<file path="src/rtl/dmem_arb_pkg.sv">
// Shared types for the dmem_arbiter slice: access-size codes, FSM states, byte-count helper.
// No logic of its own; imported by the arbiter, its request checker and the port interface users.
// Size encoding 2'b11 is reserved and always rejected by the checker.
package dmem_arb_pkg;

   localparam logic [1:0] SZ_BYTE = 2'b00;
   localparam logic [1:0] SZ_HALF = 2'b01;
   localparam logic [1:0] SZ_WORD = 2'b10;
   localparam logic [1:0] SZ_ILL  = 2'b11;

   typedef enum logic [1:0] {
      IDLE   = 2'd0,
      ACCESS = 2'd1,
      DONE   = 2'd2
   } state_e;

   // Number of bytes touched by an access of the given size (reserved code reports 4).
   function automatic logic [2:0] size_bytes(input logic [1:0] size);
      case (size)
         SZ_BYTE: size_bytes = 3'd1;
         SZ_HALF: size_bytes = 3'd2;
         default: size_bytes = 3'd4;
      endcase
   endfunction

endpackage

</file>
<file path="src/rtl/dmem_arbiter_if.sv">
// Request/response bundle for both requester ports plus the data_memory command port.
// 'slave' is the arbiter's view; 'master' is the surrounding system (requesters and memory).
// Requests hold their attributes until ack; memory read data is combinational.
interface dmem_arbiter_if #(
   parameter int ADDR_W = 32
);
   logic              p0_req,   p1_req;
   logic              p0_we,    p1_we;
   logic [ADDR_W-1:0] p0_addr,  p1_addr;
   logic [1:0]        p0_size,  p1_size;
   logic [31:0]       p0_wdata, p1_wdata;
   logic              p0_ack,   p1_ack;
   logic              p0_err,   p1_err;
   logic [31:0]       p0_rdata, p1_rdata;

   logic [31:0]       data_addr;
   logic [31:0]       w_data_mem;
   logic              r_en_mem;
   logic              w_en_mem;
   logic [1:0]        byte_sel;
   logic [31:0]       r_data_mem;

   modport slave (
      input  p0_req, p0_we, p0_addr, p0_size, p0_wdata,
      input  p1_req, p1_we, p1_addr, p1_size, p1_wdata,
      output p0_ack, p0_err, p0_rdata,
      output p1_ack, p1_err, p1_rdata,
      output data_addr, w_data_mem, r_en_mem, w_en_mem, byte_sel,
      input  r_data_mem
   );

   modport master (
      output p0_req, p0_we, p0_addr, p0_size, p0_wdata,
      output p1_req, p1_we, p1_addr, p1_size, p1_wdata,
      input  p0_ack, p0_err, p0_rdata,
      input  p1_ack, p1_err, p1_rdata,
      input  data_addr, w_data_mem, r_en_mem, w_en_mem, byte_sel,
      output r_data_mem
   );
endinterface

</file>
<file path="src/rtl/dmem_req_check.sv">
// Combinational legality check of one access: size code, natural alignment, memory bounds.
// Zero latency; purely combinational.
// No handshake; the caller decides what to do with a rejected access.
module dmem_req_check
   import dmem_arb_pkg::*;
#(
   parameter int DROM_SPACE = 1024,
   parameter int ADDR_W     = 32
) (
   input  logic [ADDR_W-1:0] addr_i,
   input  logic [1:0]        size_i,
   output logic              ok_o
);
   // One extra bit so addresses near the top of the space cannot wrap past the bound.
   localparam int AW1 = ADDR_W + 1;

   logic [AW1-1:0] last_byte;

   assign last_byte = {1'b0, addr_i} + AW1'(size_bytes(size_i)) - AW1'(1);

   // Any single failing rule rejects the access.
   always_comb begin
      ok_o = 1'b1;
      if (size_i == SZ_ILL)                           ok_o = 1'b0;
      if ((size_i == SZ_HALF) && addr_i[0])           ok_o = 1'b0;
      if ((size_i == SZ_WORD) && (addr_i[1:0] != 2'b00)) ok_o = 1'b0;
      if (last_byte >= AW1'(DROM_SPACE))              ok_o = 1'b0;
   end

endmodule

</file>
<file path="src/rtl/dmem_arbiter.sv">
// Two-port arbiter/sequencer for data_memory: grant, check, single-cycle access, ack pulse.
// Latency: ack two cycles after the request is sampled in IDLE; one cycle for rejected requests.
// Backpressure: a requester holds req until its ack; macro DMEM_ARB_RR_EN selects round-robin on ties.
module dmem_arbiter
   import dmem_arb_pkg::*;
#(
   parameter int DROM_SPACE = 1024,
   parameter int ADDR_W     = 32
) (
   input logic           clk,
   input logic           rst,
   dmem_arbiter_if.slave bus
);
   state_e            state_q;
   logic              last_q;
   logic              sel_q;
   logic              we_q;
   logic [ADDR_W-1:0] addr_q;
   logic [1:0]        size_q;
   logic [31:0]       wdata_q;
   logic [1:0]        ack_q;
   logic [1:0]        err_q;
   logic [31:0]       rdata0_q;
   logic [31:0]       rdata1_q;

   logic              sel_d;
   logic              we_d;
   logic [ADDR_W-1:0] addr_d;
   logic [1:0]        size_d;
   logic [31:0]       wdata_d;
   logic              ok;
   logic [31:0]       rdata_mask;
   logic              in_access;

   // Pick the winning port (1 = port 1) among current requests.
   always_comb begin
      sel_d = 1'b0;
      if (bus.p0_req && bus.p1_req) begin
`ifdef DMEM_ARB_RR_EN
         sel_d = ~last_q;
`else
         sel_d = 1'b0;
`endif
      end else begin
         sel_d = bus.p1_req;
      end
   end

`ifndef DMEM_ARB_RR_EN
   // Fixed priority still tracks the last grant but never consults it.
   logic unused_last;
   assign unused_last = last_q;
`endif

   assign we_d    = sel_d ? bus.p1_we    : bus.p0_we;
   assign addr_d  = sel_d ? bus.p1_addr  : bus.p0_addr;
   assign size_d  = sel_d ? bus.p1_size  : bus.p0_size;
   assign wdata_d = sel_d ? bus.p1_wdata : bus.p0_wdata;

   dmem_req_check #(
      .DROM_SPACE (DROM_SPACE),
      .ADDR_W     (ADDR_W)
   ) u_check (
      .addr_i (addr_d),
      .size_i (size_d),
      .ok_o   (ok)
   );

   // Zero-extend load data to the latched access size.
   always_comb begin
      rdata_mask = bus.r_data_mem;
      case (size_q)
         SZ_BYTE: rdata_mask = {24'd0, bus.r_data_mem[7:0]};
         SZ_HALF: rdata_mask = {16'd0, bus.r_data_mem[15:0]};
         default: rdata_mask = bus.r_data_mem;
      endcase
   end

   // Memory command is the latched request, forced to zero outside ACCESS.
   assign in_access      = (state_q == ACCESS);
   assign bus.data_addr  = in_access ? 32'(addr_q) : 32'd0;
   assign bus.w_data_mem = in_access ? wdata_q     : 32'd0;
   assign bus.byte_sel   = in_access ? size_q      : 2'b00;
   assign bus.r_en_mem   = in_access & ~we_q;
   assign bus.w_en_mem   = in_access &  we_q;

   assign bus.p0_ack   = ack_q[0];
   assign bus.p1_ack   = ack_q[1];
   assign bus.p0_err   = err_q[0];
   assign bus.p1_err   = err_q[1];
   assign bus.p0_rdata = rdata0_q;
   assign bus.p1_rdata = rdata1_q;

   // Sequencer: grant and latch in IDLE, access memory once, then pulse the winner's response.
   always_ff @(posedge clk or negedge rst) begin
      if (!rst) begin
         state_q  <= IDLE;
         last_q   <= 1'b1;
         sel_q    <= 1'b0;
         we_q     <= 1'b0;
         addr_q   <= '0;
         size_q   <= SZ_BYTE;
         wdata_q  <= 32'd0;
         ack_q    <= 2'b00;
         err_q    <= 2'b00;
         rdata0_q <= 32'd0;
         rdata1_q <= 32'd0;
      end else begin
         case (state_q)
            IDLE: begin
               if (bus.p0_req || bus.p1_req) begin
                  sel_q   <= sel_d;
                  last_q  <= sel_d;
                  we_q    <= we_d;
                  addr_q  <= addr_d;
                  size_q  <= size_d;
                  wdata_q <= wdata_d;
                  if (ok) begin
                     state_q <= ACCESS;
                  end else begin
                     state_q       <= DONE;
                     ack_q[sel_d]  <= 1'b1;
                     err_q[sel_d]  <= 1'b1;
                  end
               end
            end
            ACCESS: begin
               state_q      <= DONE;
               ack_q[sel_q] <= 1'b1;
               if (!we_q) begin
                  if (sel_q) rdata1_q <= rdata_mask;
                  else       rdata0_q <= rdata_mask;
               end
            end
            DONE: begin
               state_q  <= IDLE;
               ack_q    <= 2'b00;
               err_q    <= 2'b00;
               rdata0_q <= 32'd0;
               rdata1_q <= 32'd0;
            end
            default: state_q <= IDLE;
         endcase
      end
   end

endmodule
</file>
<file path="src/flat_wrapper.sv">
// flat-port wrapper written by rule: the top's interface ports become plain ports
module dmem_arbiter_flat import dmem_arb_pkg::*;
#(
   parameter int DROM_SPACE = 1024,
   parameter int ADDR_W     = 32
)
  (clk, rst, bus_p0_req, bus_p0_we, bus_p0_addr, bus_p0_size, bus_p0_wdata, bus_p1_req, bus_p1_we, bus_p1_addr, bus_p1_size, bus_p1_wdata, bus_p0_ack, bus_p0_err, bus_p0_rdata, bus_p1_ack, bus_p1_err, bus_p1_rdata, bus_data_addr, bus_w_data_mem, bus_r_en_mem, bus_w_en_mem, bus_byte_sel, bus_r_data_mem);
  dmem_arbiter_if #(.ADDR_W(ADDR_W)) bus_i ();
  input logic clk;
  input logic rst;
  input wire logic [$bits(bus_i.p0_req)-1:0] bus_p0_req;
  input wire logic [$bits(bus_i.p0_we)-1:0] bus_p0_we;
  input wire logic [$bits(bus_i.p0_addr)-1:0] bus_p0_addr;
  input wire logic [$bits(bus_i.p0_size)-1:0] bus_p0_size;
  input wire logic [$bits(bus_i.p0_wdata)-1:0] bus_p0_wdata;
  input wire logic [$bits(bus_i.p1_req)-1:0] bus_p1_req;
  input wire logic [$bits(bus_i.p1_we)-1:0] bus_p1_we;
  input wire logic [$bits(bus_i.p1_addr)-1:0] bus_p1_addr;
  input wire logic [$bits(bus_i.p1_size)-1:0] bus_p1_size;
  input wire logic [$bits(bus_i.p1_wdata)-1:0] bus_p1_wdata;
  output wire logic [$bits(bus_i.p0_ack)-1:0] bus_p0_ack;
  output wire logic [$bits(bus_i.p0_err)-1:0] bus_p0_err;
  output wire logic [$bits(bus_i.p0_rdata)-1:0] bus_p0_rdata;
  output wire logic [$bits(bus_i.p1_ack)-1:0] bus_p1_ack;
  output wire logic [$bits(bus_i.p1_err)-1:0] bus_p1_err;
  output wire logic [$bits(bus_i.p1_rdata)-1:0] bus_p1_rdata;
  output wire logic [$bits(bus_i.data_addr)-1:0] bus_data_addr;
  output wire logic [$bits(bus_i.w_data_mem)-1:0] bus_w_data_mem;
  output wire logic [$bits(bus_i.r_en_mem)-1:0] bus_r_en_mem;
  output wire logic [$bits(bus_i.w_en_mem)-1:0] bus_w_en_mem;
  output wire logic [$bits(bus_i.byte_sel)-1:0] bus_byte_sel;
  input wire logic [$bits(bus_i.r_data_mem)-1:0] bus_r_data_mem;
  assign bus_i.p0_req = bus_p0_req;
  assign bus_i.p0_we = bus_p0_we;
  assign bus_i.p0_addr = bus_p0_addr;
  assign bus_i.p0_size = bus_p0_size;
  assign bus_i.p0_wdata = bus_p0_wdata;
  assign bus_i.p1_req = bus_p1_req;
  assign bus_i.p1_we = bus_p1_we;
  assign bus_i.p1_addr = bus_p1_addr;
  assign bus_i.p1_size = bus_p1_size;
  assign bus_i.p1_wdata = bus_p1_wdata;
  assign bus_p0_ack = bus_i.p0_ack;
  assign bus_p0_err = bus_i.p0_err;
  assign bus_p0_rdata = bus_i.p0_rdata;
  assign bus_p1_ack = bus_i.p1_ack;
  assign bus_p1_err = bus_i.p1_err;
  assign bus_p1_rdata = bus_i.p1_rdata;
  assign bus_data_addr = bus_i.data_addr;
  assign bus_w_data_mem = bus_i.w_data_mem;
  assign bus_r_en_mem = bus_i.r_en_mem;
  assign bus_w_en_mem = bus_i.w_en_mem;
  assign bus_byte_sel = bus_i.byte_sel;
  assign bus_i.r_data_mem = bus_r_data_mem;
  dmem_arbiter #(.DROM_SPACE(DROM_SPACE), .ADDR_W(ADDR_W)) u_core (.clk(clk), .rst(rst), .bus(bus_i));
endmodule
</file>
<file path="config.mk">
export PLATFORM = asap7
export DESIGN_NAME = dmem_arbiter_flat
export DESIGN_NICKNAME = d
export VERILOG_FILES = /design/src/rtl/dmem_arb_pkg.sv /design/src/rtl/dmem_arbiter_if.sv /design/src/rtl/dmem_req_check.sv /design/src/rtl/dmem_arbiter.sv /design/src/flat_wrapper.sv
export SDC_FILE = /design/constraint.sdc
export NUM_CORES = 1
export LEC_CHECK = 0
export CAP_MARGIN = 10
export CORE_ASPECT_RATIO = 1.4
export CORE_MARGIN = 1
export CORE_UTILIZATION = 61
export CORNER = WC
export DETAILED_ROUTE_END_ITERATION = 8
export DONT_BUFFER_PORTS = 1
export PLACE_DENSITY = 0.79
export SYNTH_ARGS = -nofsm -noshare
export SYNTH_HDL_FRONTEND = slang
export SYNTH_SLANG_ARGS = --single-unit
export TNS_END_PERCENT = 50
</file>
<file path="constraint.sdc">
# times in ps, capacitances in fF
create_clock -name clk -period 1060 [get_ports clk]
set_input_delay 106 -clock clk [delete_from_list [all_inputs] [get_ports clk]]
set_output_delay 106 -clock clk [all_outputs]
set_load 3 [all_outputs]
</file>
<file path="asap7_excerpts/config.mk">
# Some lines of asap7/config.mk
# A value set with ?= is a default, which the design's own settings replace.
export DONT_USE_CELLS          = *x1p*_ASAP7* *xp*_ASAP7*
export DONT_USE_CELLS          += SDF* ICG*
export IO_PLACER_H             ?= M4
export IO_PLACER_V             ?= M5
export MIN_ROUTING_LAYER       ?= M2
export MIN_CLK_ROUTING_LAYER   ?= M4
export MAX_ROUTING_LAYER       ?= M7
</file>
<file path="asap7_excerpts/tech.lef">
# Some lines of asap7/lef/asap7_tech_1x_201209.lef
LAYER M2
  TYPE ROUTING ;
  DIRECTION HORIZONTAL ;
  WIDTH 0.018 ;
  PITCH 0.045 0.036 ;
END M2
LAYER M3
  TYPE ROUTING ;
  DIRECTION VERTICAL ;
  PITCH 0.036 ;
  WIDTH 0.018 ;
END M3
LAYER M4
  TYPE ROUTING ;
  DIRECTION HORIZONTAL ;
  PITCH 0.048 ;
  WIDTH 0.024 ;
END M4
LAYER M5
  TYPE ROUTING ;
  DIRECTION VERTICAL ;
  PITCH 0.048 ;
  WIDTH 0.024 ;
END M5
LAYER M6
  TYPE ROUTING ;
  DIRECTION HORIZONTAL ;
  PITCH 0.064 ;
  WIDTH 0.032 ;
END M6
LAYER M7
  TYPE ROUTING ;
  DIRECTION VERTICAL ;
  PITCH 0.064 ;
  WIDTH 0.032 ;
  TYPE ROUTING ;
  DIRECTION VERTICAL ;
END M7
# Some lines of asap7/lef/asap7sc7p5t_28_R_1x_220121a.lef
SITE asap7sc7p5t
  CLASS CORE ;
  SIZE 0.054 BY 0.270 ;
END asap7sc7p5t
</file>
<file path="asap7_excerpts/setRC.tcl">
# Some lines of asap7/setRC.tcl
# kohm/um and fF/um, for estimates until the routed wires are extracted.
set_layer_rc -layer M2 -resistance 4.62311E-02 -capacitance 1.84542E-01
set_layer_rc -layer M3 -resistance 3.63251E-02 -capacitance 1.53955E-01
set_layer_rc -layer M4 -resistance 2.03083E-02 -capacitance 1.89434E-01
set_layer_rc -layer M5 -resistance 1.93005E-02 -capacitance 1.71593E-01
set_layer_rc -layer M6 -resistance 1.18619E-02 -capacitance 1.76146E-01
set_layer_rc -layer M7 -resistance 1.25311E-02 -capacitance 1.47030E-01
set_wire_rc -signal -resistance 3.23151E-02 -capacitance 1.73323E-01
set_wire_rc -clock -resistance 5.13971E-02 -capacitance 1.44549E-01
</file>
<file path="asap7_excerpts/cells.lib">
/* Parts of the Liberty data used for synthesis and timing (excerpt, values as in the source). It
   holds, for a selection of cell families, the type with the most total area after synthesis of the
   first run. It also covers part of the worst setup path after synthesis of the first run. Some of
   that path's arcs have their delay table, with only the index points near the path's slews and
   loads. Where several tables fit an arc's edges, the slowest sets its delay; tables that set no
   delay on this path are left out. Units and nominal conditions, the same in each file, are given
   once. Everything else is left out. */
/* asap7/lib/NLDM/asap7sc7p5t_AO_RVT_SS_nldm_211120.lib.gz */
library (asap7sc7p5t_AO_RVT_SS_nldm_211120) {
  delay_model : table_lookup;
  capacitive_load_unit (1,ff);
  leakage_power_unit : "1pW";
  time_unit : "1ps";
  voltage_unit : "1V";
  nom_temperature : 100;
  nom_voltage : 0.63;
  operating_conditions (PVT_0P63V_100C) {
    process : 1;
    temperature : 100;
    voltage : 0.63;
  }
  lu_table_template (delay_template_7x7_x1) {
    variable_1 : input_net_transition;
    variable_2 : total_output_net_capacitance;
  }
  cell (AO221x1_ASAP7_75t_R) {
    area : 0.1458;
    pin (Y) {
      direction : output;
      function : "(A1 * A2) + (B1 * B2) + (C)";
      timing () {
        related_pin : "B1";
        timing_sense : positive_unate;
        timing_type : combinational;
        when : "(A1 * !A2 * B2 * !C)";
        cell_fall (delay_template_7x7_x1) {
          index_1 ("20, 40");
          index_2 ("0.72, 1.44, 2.88");
          values ( \
            "44.7449, 50.2475, 59.2692", \
            "50.1474, 55.6475, 64.7587" \
          );
        }
      }
    }
    pin (A1) {
      direction : input;
      capacitance : 0.437155;
      rise_capacitance : 0.434319;
      fall_capacitance : 0.437155;
    }
    pin (A2) {
      direction : input;
      capacitance : 0.404668;
      rise_capacitance : 0.403759;
      fall_capacitance : 0.404668;
    }
    pin (B1) {
      direction : input;
      capacitance : 0.483656;
      rise_capacitance : 0.483545;
      fall_capacitance : 0.483656;
    }
    pin (B2) {
      direction : input;
      capacitance : 0.451061;
      rise_capacitance : 0.451061;
      fall_capacitance : 0.44697;
    }
    pin (C) {
      direction : input;
      capacitance : 0.447895;
      rise_capacitance : 0.443705;
      fall_capacitance : 0.447895;
    }
  }
}
/* asap7/lib/NLDM/asap7sc7p5t_INVBUF_RVT_SS_nldm_220122.lib.gz */
library (asap7sc7p5t_INVBUF_RVT_SS_nldm_211120) {
  lu_table_template (delay_template_7x7_x1) {
    variable_1 : input_net_transition;
    variable_2 : total_output_net_capacitance;
  }
  cell (BUFx12f_ASAP7_75t_R) {
    area : 0.26244;
    pin (Y) {
      direction : output;
      function : "A";
      timing () {
        related_pin : "A";
        timing_sense : positive_unate;
        timing_type : combinational;
        cell_fall (delay_template_7x7_x1) {
          index_1 ("10, 20, 40");
          index_2 ("5.76, 11.52, 23.04");
          values ( \
            "25.4986, 28.969, 34.8363", \
            "29.0593, 32.5401, 38.3437", \
            "35.9052, 39.4659, 45.3064" \
          );
        }
      }
    }
    pin (A) {
      direction : input;
      capacitance : 2.17579;
      rise_capacitance : 2.17579;
      fall_capacitance : 2.17482;
    }
  }
  cell (BUFx2_ASAP7_75t_R) {
    area : 0.0729;
    leakage_power () {
      value : 1885.9;
    }
    pin (Y) {
      direction : output;
      function : "A";
    }
    pin (A) {
      direction : input;
      capacitance : 0.5065;
      rise_capacitance : 0.5065;
      fall_capacitance : 0.506375;
    }
  }
  cell (INVx5_ASAP7_75t_R) {
    area : 0.10206;
    pin (Y) {
      direction : output;
      function : "!A";
      timing () {
        related_pin : "A";
        timing_sense : negative_unate;
        timing_type : combinational;
        cell_fall (delay_template_7x7_x1) {
          index_1 ("20, 40, 80");
          index_2 ("5.76, 11.52, 23.04");
          values ( \
            "15.474, 21.213, 32.477", \
            "21.0654, 28.5784, 40.265", \
            "28.4184, 39.0966, 54.4237" \
          );
        }
      }
    }
    pin (A) {
      direction : input;
      capacitance : 2.69779;
      rise_capacitance : 2.69779;
      fall_capacitance : 2.69494;
    }
  }
}
/* asap7/lib/NLDM/asap7sc7p5t_OA_RVT_SS_nldm_211120.lib.gz */
library (asap7sc7p5t_OA_RVT_SS_nldm_211120) {
  lu_table_template (delay_template_7x7_x1) {
    variable_1 : input_net_transition;
    variable_2 : total_output_net_capacitance;
  }
  cell (OA211x2_ASAP7_75t_R) {
    area : 0.11664;
    leakage_power () {
      value : 2244.72;
    }
    pin (Y) {
      direction : output;
      function : "(A1 * B * C) + (A2 * B * C)";
    }
    pin (A1) {
      direction : input;
      capacitance : 0.452518;
      rise_capacitance : 0.450054;
      fall_capacitance : 0.452518;
    }
    pin (A2) {
      direction : input;
      capacitance : 0.481403;
      rise_capacitance : 0.481403;
      fall_capacitance : 0.480953;
    }
    pin (B) {
      direction : input;
      capacitance : 0.364942;
      rise_capacitance : 0.364942;
      fall_capacitance : 0.359935;
    }
    pin (C) {
      direction : input;
      capacitance : 0.375156;
      rise_capacitance : 0.375156;
      fall_capacitance : 0.368269;
    }
  }
  cell (OA22x2_ASAP7_75t_R) {
    area : 0.1458;
    pin (Y) {
      direction : output;
      function : "(A1 * B1) + (A1 * B2) + (A2 * B1) + (A2 * B2)";
      timing () {
        related_pin : "B1";
        timing_sense : positive_unate;
        timing_type : combinational;
        when : "(A1 * !A2 * !B2)";
        cell_rise (delay_template_7x7_x1) {
          index_1 ("40, 80, 160");
          index_2 ("1.44, 2.88, 5.76");
          values ( \
            "41.3593, 47.1909, 57.3447", \
            "49.8997, 55.8168, 66.1013", \
            "62.5211, 68.7923, 79.322" \
          );
        }
      }
    }
    pin (A1) {
      direction : input;
      capacitance : 0.505509;
      rise_capacitance : 0.501384;
      fall_capacitance : 0.505509;
    }
    pin (A2) {
      direction : input;
      capacitance : 0.543659;
      rise_capacitance : 0.543593;
      fall_capacitance : 0.543659;
    }
    pin (B1) {
      direction : input;
      capacitance : 0.46075;
      rise_capacitance : 0.46075;
      fall_capacitance : 0.460359;
    }
    pin (B2) {
      direction : input;
      capacitance : 0.51334;
      rise_capacitance : 0.51334;
      fall_capacitance : 0.508141;
    }
  }
}
/* asap7/lib/NLDM/asap7sc7p5t_SEQ_RVT_SS_nldm_220123.lib */
library (asap7sc7p5t_SEQ_RVT_SS_nldm_220123) {
  cell (DFFASRHQNx1_ASAP7_75t_R) {
    area : 0.37908;
    leakage_power () {
      value : 4004.39;
    }
    pin (QN) {
      direction : output;
      function : "IQN";
    }
    pin (CLK) {
      direction : input;
      capacitance : 0.433982;
      rise_capacitance : 0.433982;
      fall_capacitance : 0.433396;
    }
    pin (D) {
      direction : input;
      capacitance : 0.527811;
      rise_capacitance : 0.527811;
      fall_capacitance : 0.521693;
    }
    pin (RESETN) {
      direction : input;
      capacitance : 0.704025;
      rise_capacitance : 0.704025;
      fall_capacitance : 0.701066;
    }
    pin (SETN) {
      direction : input;
      capacitance : 1.02641;
      rise_capacitance : 1.02641;
      fall_capacitance : 1.0259;
    }
    ff (IQN,IQNN) {
      clear : "!SETN";
      clocked_on : "CLK";
      next_state : "!D";
      preset : "!RESETN";
    }
  }
}
/* asap7/lib/NLDM/asap7sc7p5t_SIMPLE_RVT_SS_nldm_211120.lib.gz */
library (asap7sc7p5t_SIMPLE_RVT_SS_nldm_211120) {
  lu_table_template (delay_template_7x7_x1) {
    variable_1 : input_net_transition;
    variable_2 : total_output_net_capacitance;
  }
  cell (AND5x1_ASAP7_75t_R) {
    area : 0.11664;
    pin (Y) {
      direction : output;
      function : "(A * B * C * D * E)";
      timing () {
        related_pin : "B";
        timing_sense : positive_unate;
        timing_type : combinational;
        cell_rise (delay_template_7x7_x1) {
          index_1 ("40, 80");
          index_2 ("5.76, 11.52");
          values ( \
            "95.0646, 132.838", \
            "103.938, 141.73" \
          );
        }
      }
    }
    pin (A) {
      direction : input;
      capacitance : 0.481024;
      rise_capacitance : 0.479277;
      fall_capacitance : 0.481024;
    }
    pin (B) {
      direction : input;
      capacitance : 0.433086;
      rise_capacitance : 0.433086;
      fall_capacitance : 0.423627;
    }
    pin (C) {
      direction : input;
      capacitance : 0.431762;
      rise_capacitance : 0.431762;
      fall_capacitance : 0.420615;
    }
    pin (D) {
      direction : input;
      capacitance : 0.431474;
      rise_capacitance : 0.431474;
      fall_capacitance : 0.420947;
    }
    pin (E) {
      direction : input;
      capacitance : 0.469494;
      rise_capacitance : 0.469494;
      fall_capacitance : 0.456673;
    }
  }
  cell (NAND2x1_ASAP7_75t_R) {
    area : 0.08748;
    leakage_power () {
      value : 1019.9;
    }
    pin (Y) {
      direction : output;
      function : "(!A) + (!B)";
    }
    pin (A) {
      direction : input;
      capacitance : 0.924899;
      rise_capacitance : 0.924899;
      fall_capacitance : 0.89242;
    }
    pin (B) {
      direction : input;
      capacitance : 0.924444;
      rise_capacitance : 0.924352;
      fall_capacitance : 0.924444;
    }
  }
  cell (OR5x1_ASAP7_75t_R) {
    area : 0.11664;
    pin (Y) {
      direction : output;
      function : "(A) + (B) + (C) + (D) + (E)";
      timing () {
        related_pin : "C";
        timing_sense : positive_unate;
        timing_type : combinational;
        cell_fall (delay_template_7x7_x1) {
          index_1 ("10, 20");
          index_2 ("0.72, 1.44");
          values ( \
            "68.2751, 75.3588", \
            "70.1291, 77.1945" \
          );
        }
      }
    }
    pin (A) {
      direction : input;
      capacitance : 0.483058;
      rise_capacitance : 0.483058;
      fall_capacitance : 0.480976;
    }
    pin (B) {
      direction : input;
      capacitance : 0.434739;
      rise_capacitance : 0.428503;
      fall_capacitance : 0.434739;
    }
    pin (C) {
      direction : input;
      capacitance : 0.433194;
      rise_capacitance : 0.425076;
      fall_capacitance : 0.433194;
    }
    pin (D) {
      direction : input;
      capacitance : 0.434474;
      rise_capacitance : 0.424912;
      fall_capacitance : 0.434474;
    }
    pin (E) {
      direction : input;
      capacitance : 0.47167;
      rise_capacitance : 0.461119;
      fall_capacitance : 0.47167;
    }
  }
  cell (XNOR2x2_ASAP7_75t_R) {
    area : 0.16038;
    pin (Y) {
      direction : output;
      function : "(A * B) + (!A * !B)";
      timing () {
        related_pin : "B";
        timing_sense : negative_unate;
        timing_type : combinational;
        when : "!A";
        cell_fall (delay_template_7x7_x1) {
          index_1 ("10, 20, 40");
          index_2 ("1.44, 2.88, 5.76");
          values ( \
            "52.9318, 58.5412, 67.5719", \
            "55.9515, 61.5495, 70.5937", \
            "61.3654, 66.9726, 76.0082" \
          );
        }
      }
    }
    pin (A) {
      direction : input;
      capacitance : 0.902191;
      rise_capacitance : 0.901377;
      fall_capacitance : 0.902191;
    }
    pin (B) {
      direction : input;
      capacitance : 0.858791;
      rise_capacitance : 0.858791;
      fall_capacitance : 0.773648;
    }
  }
}
</file>
# == Cells and area after synthesis of the first run, for the excerpt's cell types ==
# synth_cell_usage
cell,n,area_um2
DFFASRHQNx1,138,52.313
OA211x2,100,11.664
NAND2x1,101,8.835
BUFx2,118,8.602
XNOR2x2,24,3.849
AO221x1,8,1.166
OA22x2,7,1.021
OR5x1,6,0.700
AND5x1,3,0.350
BUFx12f,1,0.262
INVx5,1,0.102
types not in the excerpt (33),791,72.565
all cells,1298,161.430

# == Cell delays on the worst setup path before layout of the first run ==
# OpenSTA, ideal clock, no wires.
# synth_launch
path_type,input -> register
port_arrival_ps,106.0
# synth_arcs
cell,arc,edge_in_out,input_slew_ps,fanout,load_fF,arc_delay_ps
BUFx6f,A->Y,rise->rise,0.0,9,7.36,24.2
INVx5,A->Y,rise->fall,23.6,7,6.34,17.1
BUFx12f,A->Y,fall->fall,18.2,10,5.64,28.3
OR4x1,D->Y,fall->fall,12.7,3,1.81,67.3
AO221x1,B1->Y,fall->fall,33.8,2,1.63,55.2
OAI22x1,A2->Y,fall->rise,28.2,3,1.50,27.5
AND5x1,B->Y,rise->rise,44.4,5,2.38,73.8
OA22x2,B1->Y,rise->rise,48.3,1,0.86,40.8
XNOR2x2,B->Y,rise->fall,15.7,1,0.43,50.7
OR5x1,C->Y,fall->fall,13.9,1,0.43,66.2
OR5x1,B->Y,fall->fall,22.9,4,3.51,88.9
OA31x2,A3->Y,fall->fall,54.9,2,1.04,46.9
AO222x2,B1->Y,fall->fall,18.6,1,0.52,61.8
# synth_path_end
arrival_ps,754.8
t_required_ps,1046.2
slack_ps,291.4

==> results of run 1 <==
kinds of logic (layout without fill, tap and decap cells):
| group | Yosys count | in the layout | synth area share (%) |
|---|---|---|---|
| xor+xnor | 30 | 30 | 2.98 |
| flops | 138 | 138 | 32.4 |
| simple gates | 480 | 480 | 27.1 |
| other cells | 1 | 138 | 0.0271 |
| compound gates | 386 | 386 | 27.6 |
| buf+inv | 263 | 190 | 9.93 |
metrics by stage:
stage | setup slack, ps | hold slack (ps)
after floorplan | 291 | 77.8
after global placement | 195 | 80.8
after detailed placement | 186 | 81.1
after CTS | 305 | 0.508
after global routing | 271 | 1.99
final | 261 | 8.42
per-layer routing:
metal  share of wire (%)  routed length (µm)  global-route usage (%)  vias up
M6                 0.026                   1                       0        0
M3                    52                1990                    29.0     1004
M4                    13                 500                    4.42      215
M2                    30                1140                    27.3     6603
M7                     0                   0                       0        -
M5                   5.2                 198                    4.62        2
M1                     -                   -                       -     4408
worst paths after layout:
path                                                  endpoint  slack, ps  depth (start not counted)
hold / removal             u_core.bus.p1_rdata[13]$_DFFE_PN0P_          8                          2
min in group asynchronous       u_core.wdata_q[19]$_DFFE_PN0P_         29                          3
setup reg to reg           u_core.bus.p1_rdata[24]$_DFFE_PN0P_        442                          5
hold reg to reg                 u_core.wdata_q[31]$_DFFE_PN0P_         86                          1
setup / recovery                   u_core.ack_q[1]$_DFFE_PN0P_        261                         12
max in group asynchronous  u_core.bus.p1_rdata[10]$_DFFE_PN0P_        916                          4
final cells by class:
class	count	area, µm²	share of cell area, %
Clock inverter	12	1.28	0.757
Sequential cell	138	52.3	30.9
Inverter	131	5.80	3.43
Tie cell	138	6.04	3.56
Tap cell	140	4.08	2.41
Multi-Input combinational cell	896	93.0	54.9
Timing Repair Buffer	27	2.99	1.76
Clock buffer	20	3.85	2.27
worst max-delay path: stages:
cell	delay (ps)
INVx2	18
BUFx3	102
AND3x1	84
AO21x1	40
XNOR2x2	74
OA21x2	37
OA211x2	53
OR5x1	64
OR5x1	71
OR5x1	87
OA31x2	49
AO222x2	62
cells in the final DEF (no fill, tap or decap), types with 56 or more instances in the layout:
cell | netlist | final
AOI21x1 | 56 | 56
OA211x2 | 100 | 100
INVx1 | 129 | 129
TIEHIx1 | 1 | 138
AND3x1 | 72 | 72
DFFASRHQNx1 | 138 | 138
OA21x2 | 67 | 67
AO21x1 | 86 | 86
OR2x2 | 86 | 86
NAND2x1 | 101 | 101
NOR2x1 | 88 | 88
where the power goes:
group	total (W)	switching [W]	leakage, nW	internal (W)
combinational	0.0000911	0.0000479	1290	0.0000420
clock	0.000114	0.0000508	96.4	0.0000635
sequential	0.000116	0.0000116	305	0.000105
total	0.000322	0.000110	1690	0.000210
state kept, by name, summed over array words and instances, names as in the netlist:
| name | count |
|---|---|
| u_core.ack_q | 2 |
| u_core.addr_q | 32 |
| u_core.bus.p0_rdata | 32 |
| u_core.bus.p1_rdata | 32 |
| u_core.err_q | 2 |
| u_core.sel_q | 1 |
| u_core.size_q | 2 |
| u_core.state_q | 2 |
| u_core.wdata_q | 32 |
| u_core.we_q | 1 |
==> results.md, run 1 <==
- Synth Instances: 1298
- Die height: 21.2 µm
- Worst hold path class: in2reg
- Worst Tran Pin Value: 285 ps
- Most numerous cell in the Yosys netlist: DFFASRHQNx1
- Setup Skew: 8.84 ps
- Hold Vio Cnt, Final: 0
- Wire length per cell: 2.55 µm
- Vias per cell: 8.14
- Number of remaining DRC errors: 0
- Starting Density: 62.3%
- Total CTS buffers: 17
- Crit Path Max Fanout: 68
- Die area: 335 µm²
- Async set-or-reset flop fraction in the synthesized netlist: 100%
- Antenna Nets Post-Route: 0
- Largest cells by area after synthesis: DFFASRHQNx1 32%, OA211x2 7.2%, NAND2x1 5.5%
- H-tree depth: 4
- Pleak: 1690 nW
- Tot GR Track Use: 13.4%
- Main flop type after synthesis: DFFASRHQNx1
- DP Area: 162 µm²
- Count of final max-slew check failures: 0
- Share of layout cells above drive strength 1: 30.5%
- CTS Sinks: 138
- Crit path from: bus_p0_req
- Detailed Route Iter0 Violations: 320
- Synth area leader: DFFASRHQNx1
- DRT Pass-1 Iters: 4
- Layout area overhead: 4.93%
- Tmin final: 799 ps
- Input/output buffers: 0
- Largest net degree at the start of global routing: 139
- Core area: 259 µm²
- Fillers: 1390
- Placer Congestion: 0.592
- Seq cells post-synth: 138
- Fin area: 169 µm²
- Reg2Reg Launch Point: u_core.sel_q$_DFFE_PN0P_
- FMAX: 1.25 GHz
- CTS clk-pin slew, worst paths: 26 ps
- DP Wirelength: 2.95 mm
- Number of global-route vias before repair: 10800
- Clock Latency Late Sink: 124 ps
- DR vias: 12200
- Post-Route Setup TNS: 0 ps
- RSZ-0062 raised after global routing: false
- Yosys warnings: 1
- First-pass GRT wire length: 5.77 mm
- HP Start: bus_r_data_mem[13]
- Post-CTS setup buffers: 0
- Seq/Total Area, Yosys: 32.4%
- IO Pins: 306
- # rows: 70
- Pwr per Cell Area: 1900 nW/µm²
- Status: finished, final reports clean
- Ant diodes: 0
- Post-synth top cells: 138 x DFFASRHQNx1, 129 x INVx1, 118 x BUFx2, 101 x NAND2x1, 100 x OA211x2
- TritonCTS clock tree: done
- Post-Place Cells: 1454
- Util after Layout: 65.3%
- Worst rel slew slack: 11.0%
- Tcrit/Tclk final: 75.4%
- Grt total ovfl: 0
- CP Data Arrival Time: 901 ps
- PnR Total Power: 0.000322 W
- Die Wd: 15.7 µm
- WS Path Type: in2reg
- WP data required: 1162 ps
- Max_cap viols: 0
- Startpoint types: primary input
- Hold-fix buffers, CTS: 3
- Post-synth cell types: 44
- Clock Root Buffer: BUFx4
- Mapped cell area: 161 µm²
- Clock Path Buffers: 2
- Post-layout net count: 1519
- Area share of the largest cell type after synthesis: 32.4%
- Final setup vio count: 0
- Peak supply drop: 0.807 mV
- Worst Setup End Kind: register
- Syn avg cell area: 0.124 µm²
- Non-filler cells, final: 1502
- DRT Wirelength: 3.83 mm
Note: power is estimated with default switching activity, not from simulation.
==> run 2: changes to the inputs <==
--- a/config.mk
+++ b/config.mk
@@ -8,7 +8,7 @@
 export CAP_MARGIN = 10
 export CORE_ASPECT_RATIO = 1.4
 export CORE_MARGIN = 1
-export CORE_UTILIZATION = 61
+export CORE_UTILIZATION = 58
 export CORNER = WC
 export DETAILED_ROUTE_END_ITERATION = 8
 export DONT_BUFFER_PORTS = 1
==> constraint.sdc (replaced) <==
# times in ps, capacitances in fF
create_clock -name clk -period 641 [get_ports clk]
set_input_delay 64.1 -clock clk [delete_from_list [all_inputs] [get_ports clk]]
set_output_delay 64.1 -clock clk [all_outputs]
set_load 3 [all_outputs]
==> run 2 against run 1 <==
- the flow now finishes with violations (setup timing)
- die area rose by 4.6%
- first-iteration DRC count rose by 1.3%
- combinational power rose by 110%
- sequential share of layout area decreased by 4.0 points
- count of clock-buffer cells in the layout rose by 1
- largest power group is now combinational logic
- sequential power increased by 66%
- largest cell class unchanged
- via count up 13%
- register-to-register slack got worse by 310 ps
- routed wire length rose by 12%
==> results.md, run 2 (synthesized netlist as in run 1, its figures left out) <==
- Failing checks: setup timing
- Final setup vio count: 1
- TritonCTS clock tree: done
- Worst Slack Setup Final: -3.42 ps
- Tcrit/Tclk final: 101%
- Worst rel slew slack: 16.5%
- Max_cap viols: 0
- Core area: 273 µm²
- Clock Path Buffers: 2
- DP Area: 175 µm²
- IO Pins: 306
- Wire length per cell: 2.32 µm
- DRT Wirelength: 4.27 mm
- Placer Congestion: 0.613
- Pleak: 2110 nW
- Ant diodes: 0
- Worst hold path class: in2async
- Commonest non-fill, non-tap cell in the layout: BUFx2
- Layout area overhead: 20.5%
- Number of global-route vias before repair: 12700
- Pwr per Cell Area: 2950 nW/µm²
- H-tree depth: 4
- CTS Sinks: 138
- DR vias: 13800
- DRT Pass-1 Iters: 4
- WS Path Type: in2reg
- Share of layout cells above drive strength 1: 44.2%
- First-pass GRT wire length: 6.52 mm
- Die Wd: 16.1 µm
- Most frequent cells in the layout: 329 x BUFx2, 138 x DFFASRHQNx1, 138 x TIEHIx1
- Worst Setup End Kind: register
- Post-layout net count: 1853
- Number of remaining DRC errors: 0
- Clock Root Buffer: BUFx4
- Total CTS buffers: 17
- Tot GR Track Use: 14.3%
- Clock Latency Late Sink: 123 ps
- Antenna Nets Post-Route: 0
- CTS clk-pin slew, worst paths: 22 ps
- Input/output buffers: 0
- Tmin final: 644 ps
- DP Wirelength: 3.16 mm
- Startpoint types: primary input
- Hold Vio Cnt, Final: 0
- Crit Path Max Fanout: 72
- PnR Total Power: 0.000573 W
- # rows: 72
- Detailed Route Iter0 Violations: 324
- FMAX: 1.55 GHz
- CP Data Arrival Time: 745 ps
- RSZ-0062 raised after global routing: false
- Worst Tran Pin Value: 267 ps
- Vias per cell: 7.52
- Fin area: 195 µm²
- Count of final max-slew check failures: 0
- WP data required: 742 ps
- Grt total ovfl: 0
- Largest net degree at the start of global routing: 139
- Die area: 350 µm²
- Starting Density: 59.1%
- Setup Skew: 9.36 ps
- Die height: 21.7 µm
- Peak supply drop: 1.63 mV
- Status: finished, violations left
==> run 2: worst max-delay path, stage by stage <==
cell and delay, ps:
INVx8 40, BUFx3 51, OR3x1 57, AO222x2 69
OAI21x1 21, AOI211x1 36, OA21x2 45, OR5x1 58
OR5x1 69, OR5x1 93, OA31x2 48, AO222x2 63
==> run 2: layout make-up <==
class	count	area, µm²
Fill cell	1342	78.3
Tie cell	138	6.04
Inverter	131	5.85
Timing Repair Buffer	361	28.1
Sequential cell	138	52.3
Tap cell	144	4.20
Clock inverter	9	0.773
Multi-Input combinational cell	896	93.2
Clock buffer	21	4.13
==> run 2: path summary, 6_finish.rpt <==
| path | startpoint | to | slack, ps | cells after the start |
|---|---|---|---|---|
| max | bus_p1_req | u_core.ack_q[1]$_DFFE_PN0P_ | -3 | 12 |
| min | rst | u_core.wdata_q[17]$_DFFE_PN0P_ | 2 | 3 |
| max reg2reg | u_core.state_q[1]$_DFFE_PN0P_ | u_core.wdata_q[8]$_DFFE_PN0P_ | 137 | 6 |
| min reg2reg | u_core.wdata_q[13]$_DFFE_PN0P_ | u_core.wdata_q[13]$_DFFE_PN0P_ | 88 | 1 |
| max in group asynchronous | rst | u_core.we_q$_DFFE_PN0P_ | 476 | 4 |
| min in group clk | bus_p1_addr[31] | u_core.addr_q[31]$_DFFE_PN0P_ | 7 | 3 |
==> run 2: stage by stage <==
| stage | worst slack (ps) | hold slack [ps] | instances | setup TNS, ps | util [%] |
|---|---|---|---|---|---|
| final | -3.42 | 1.85 | 1838 | -3.42 | 71.3 |
| after global routing | 7.86 | 0.561 | 1838 | 0 | 71.3 |
| after CTS | 29.4 | 0.728 | 1836 | 0 | 71.1 |
| after detailed placement | -88.1 | 40.0 | 1619 | -415 | 64.3 |
| after global placement | -90.6 | 39.5 | 1619 | -436 | 64.3 |
| after floorplan | -64.9 | 35.9 | 1435 | -268 | - |
==> run 2: where the power goes <==
part / leakage [nW] / internal [W] / switching (W) / total (W)
sequential: 305 / 0.000173 / 0.0000186 / 0.000192
combinational: 1710 / 0.0000996 / 0.0000912 / 0.000193
clock: 97.0 / 0.000110 / 0.0000793 / 0.000189
==> run 2: repair_timing <==
action / 4_1_cts / 5_1_grt
hold buffers: 187 / 1
setup buffers: 0 / 0
hold endpoints to repair: 209 / 67
endpoints found under the setup margin: 0 / 0
==> run 2: per-layer routing <==
metal	part of all wire, %	vias to the layer above	wire length [µm]	GRT usage (%)
M5	5.6	0	238	5.25
M2	28	7350	1210	27.7
M4	13	226	563	4.76
M3	53	1171	2250	31.6
M1	-	5074	-	-
M7	0	-	0	0
M6	0	0	0	0
==> run 3: changes to the inputs <==
--- a/config.mk
+++ b/config.mk
@@ -5,13 +5,13 @@
 export SDC_FILE = /design/constraint.sdc
 export NUM_CORES = 1
 export LEC_CHECK = 0
+export BUFFER_PORTS_ARGS = -buffer_cell BUFx4_ASAP7_75t_R
 export CAP_MARGIN = 10
 export CORE_ASPECT_RATIO = 1.4
 export CORE_MARGIN = 1
-export CORE_UTILIZATION = 58
+export CORE_UTILIZATION = 50
 export CORNER = WC
 export DETAILED_ROUTE_END_ITERATION = 8
-export DONT_BUFFER_PORTS = 1
 export PLACE_DENSITY = 0.79
 export SYNTH_ARGS = -nofsm -noshare
 export SYNTH_HDL_FRONTEND = slang
==> run 3 against run 2 <==
- the flow now finishes without violations
- sequential power is essentially flat
- cell count grew 12%
- die area grew 14%
- setup slack gained 6.5 ps
- fmax grew 1.0%
- largest power group unchanged
==> results.md, run 3 (synthesized netlist as in run 1, its figures left out) <==
- Post-Place Cells: 1998
- Sw power: 0.000201 W
- Util after Layout: 69.3%
- Tcrit/Tclk final: 99.5%
- Number of global-route vias before repair: 13400
- CP Data Arrival Time: 746 ps
- Pint: 0.000392 W
- WS Path Type: in2reg
- Setup Skew: 8.20 ps
- Tmin final: 638 ps
- Count of final max-slew check failures: 0
- Worst hold path class: in2reg
- Hold WS: 7.29 ps
- Ant diodes: 0
- Grt total ovfl: 0
- DRT Wirelength: 4.46 mm
- DP Area: 212 µm²
- DRT Pass-1 Iters: 5
- Worst rel slew slack: 23.4%
- Critical Path Sink: u_core.err_q[1]$_DFFE_PN0P_
- FMAX: 1.57 GHz
- R2r setup slk: 148 ps
- CP max-delay cell: OR5x1
- RSZ-0062 raised after global routing: false
- Clock power frac: 32.9%
- Wire length per cell: 2.16 µm
- H-tree depth: 4
- Most frequent cells in the layout: 303 x BUFx4, 224 x BUFx2, 138 x DFFASRHQNx1, 138 x TIEHIx1, 129 x INVx1
- Die area: 400 µm²
- Pleak: 2860 nW
- Input/output buffers: 305
- Slowest cell delay on critical path: 96 ps
- Crit-path cells: BUFx4f -> INVx5 -> BUFx12f -> BUFx12f -> BUFx2 -> AND3x1 -> AO221x1 -> OAI22x1 -> AND5x2 -> OA22x2 -> XNOR2x2 -> OR5x1 -> OR5x1 -> BUFx3 -> OA31x2 -> OA21x2
- CTS clk-pin slew, worst paths: 23 ps
- Status: finished, final reports clean
- Max_cap viols: 0
- Register share of total power: 32.3%
- Detailed Route Iter0 Violations: 334
- Crit path from: bus_p0_req
- Core area: 318 µm²
- Post-layout net count: 2067
- Vias per cell: 7.04
- Share of layout cells above drive strength 1: 50.6%
- CTS Sinks: 138
- Final setup vio count: 0
- Reg2Reg Launch Point: u_core.state_q[0]$_DFFE_PN0P_
- Layout area overhead: 36.7%
- Reg2Reg Depth: 6
- Total CTS buffers: 17
- Worst R2R End: u_core.bus.p0_rdata[24]$_DFFE_PN0P_
- Clock Path Buffers: 2
- Largest net degree at the start of global routing: 81
- Comb pwr share: 34.9%
- Starting Density: 50.7%
- TritonCTS clock tree: done
- Fin area: 221 µm²
- Clock Root Buffer: BUFx4
- Die Wd: 17.2 µm
- Non-filler cells, final: 2066
- WP data required: 749 ps
- Die height: 23.3 µm
- Antenna Nets Post-Route: 0
- Crit Path Max Fanout: 9
- # rows: 78
- Worst Slack Setup Final: 3.05 ps
- DP Wirelength: 3.57 mm
- Hold Vio Cnt, Final: 0
- Clock Latency Late Sink: 127 ps
- Worst Tran Pin Value: 245 ps
- Pwr per Cell Area: 2700 nW/µm²
- Commonest non-fill, non-tap cell in the layout: BUFx4
- Tot GR Track Use: 13.2%
- IO Pins: 306
- Startpoint types: primary input
- Placer Congestion: 0.623
- Worst Setup End Kind: register
- First-pass GRT wire length: 6.83 mm
- Switching share of power: 33.7%
- Pre-CTS setup slack: -122 ps
- DR vias: 14500
- Number of remaining DRC errors: 0
- Peak supply drop: 1.66 mV
run 3: cell count changes in the layout (fill, tap and decap cells not counted), moves of 2 or more:
cell	delta
BUFx2	-105
AND3x2	+2
BUFx3	+11
BUFx4f	+3
AND3x1	-2
INVx3	-3
BUFx12f	+5
INVx5	+4
INVx6	+3
BUFx8	-2
BUFx4	+302
run 3: metal layers:
metal  wire (µm)  global-route usage, %  vias to the layer above
M7             0                      0                        -
M4           442                   2.96                      209
M2          1430                   27.3                     7759
M6             0                      0                        0
M1             -                      -                     5504
M5           231                   4.99                        0
M3          2360                   28.9                     1072
run 3: area by class of cell:
class,count,area [µm²]
clock buffers,22,4.13
repair buffers,574,53.3
fillers,1687,97.8
well taps,156,4.55
repair inverters,1,0.117
flip-flops and latches,138,52.3
tie cells,138,6.04
multi-input cells,896,93.2
clock inverters,10,1.01
inverters,131,5.93
run 3: metrics by stage:
stage               TNS, ps  power, W
floorplan              -268  0.000329
global placement       -573  0.000395
detailed placement     -620  0.000397
CTS                       0  0.000593
global route              0  0.000615
finish                    0  0.000596
run 3: worst min path at each step:
stage,start,endpoint,depth (start not counted)
6_report,bus_p1_wdata[15],u_core.wdata_q[15]$_DFFE_PN0P_,4
5_1_grt,bus_p1_wdata[3],u_core.wdata_q[3]$_DFFE_PN0P_,4
4_1_cts,bus_p1_wdata[16],u_core.wdata_q[16]$_DFFE_PN0P_,4
3_5_place_dp,u_core.wdata_q[27]$_DFFE_PN0P_,u_core.wdata_q[27]$_DFFE_PN0P_,1
3_3_place_gp,u_core.wdata_q[31]$_DFFE_PN0P_,u_core.wdata_q[31]$_DFFE_PN0P_,1
2_1_floorplan,rst,u_core.ack_q[0]$_DFFE_PN0P_,0
run 3: power groups by stage:
stage	Combinational, W	Sequential, W	Clock [W]
floorplan	0.000137	0.000192	0
global placement	0.000200	0.000195	0
detailed placement	0.000202	0.000196	0
CTS	0.000203	0.000192	0.000197
global route	0.000217	0.000194	0.000205
finish	0.000208	0.000192	0.000196
run 3: critical path, delay by kind of cell:
kind	cells	cell delay [ps]
AO/OA/AOI/OAI	5	195
AND/OR/NAND/NOR	4	255
buffers and inverters	6	173
XOR/XNOR	1	52
run 3: what timing repair did:
| item | CTS | global route |
|---|---|---|
| endpoints found under the hold margin | 96 | 29 |
| hold buffers | 10 | 15 |
| endpoints found under the setup margin | 0 | 2 |
| setup buffers | 0 | 9 |
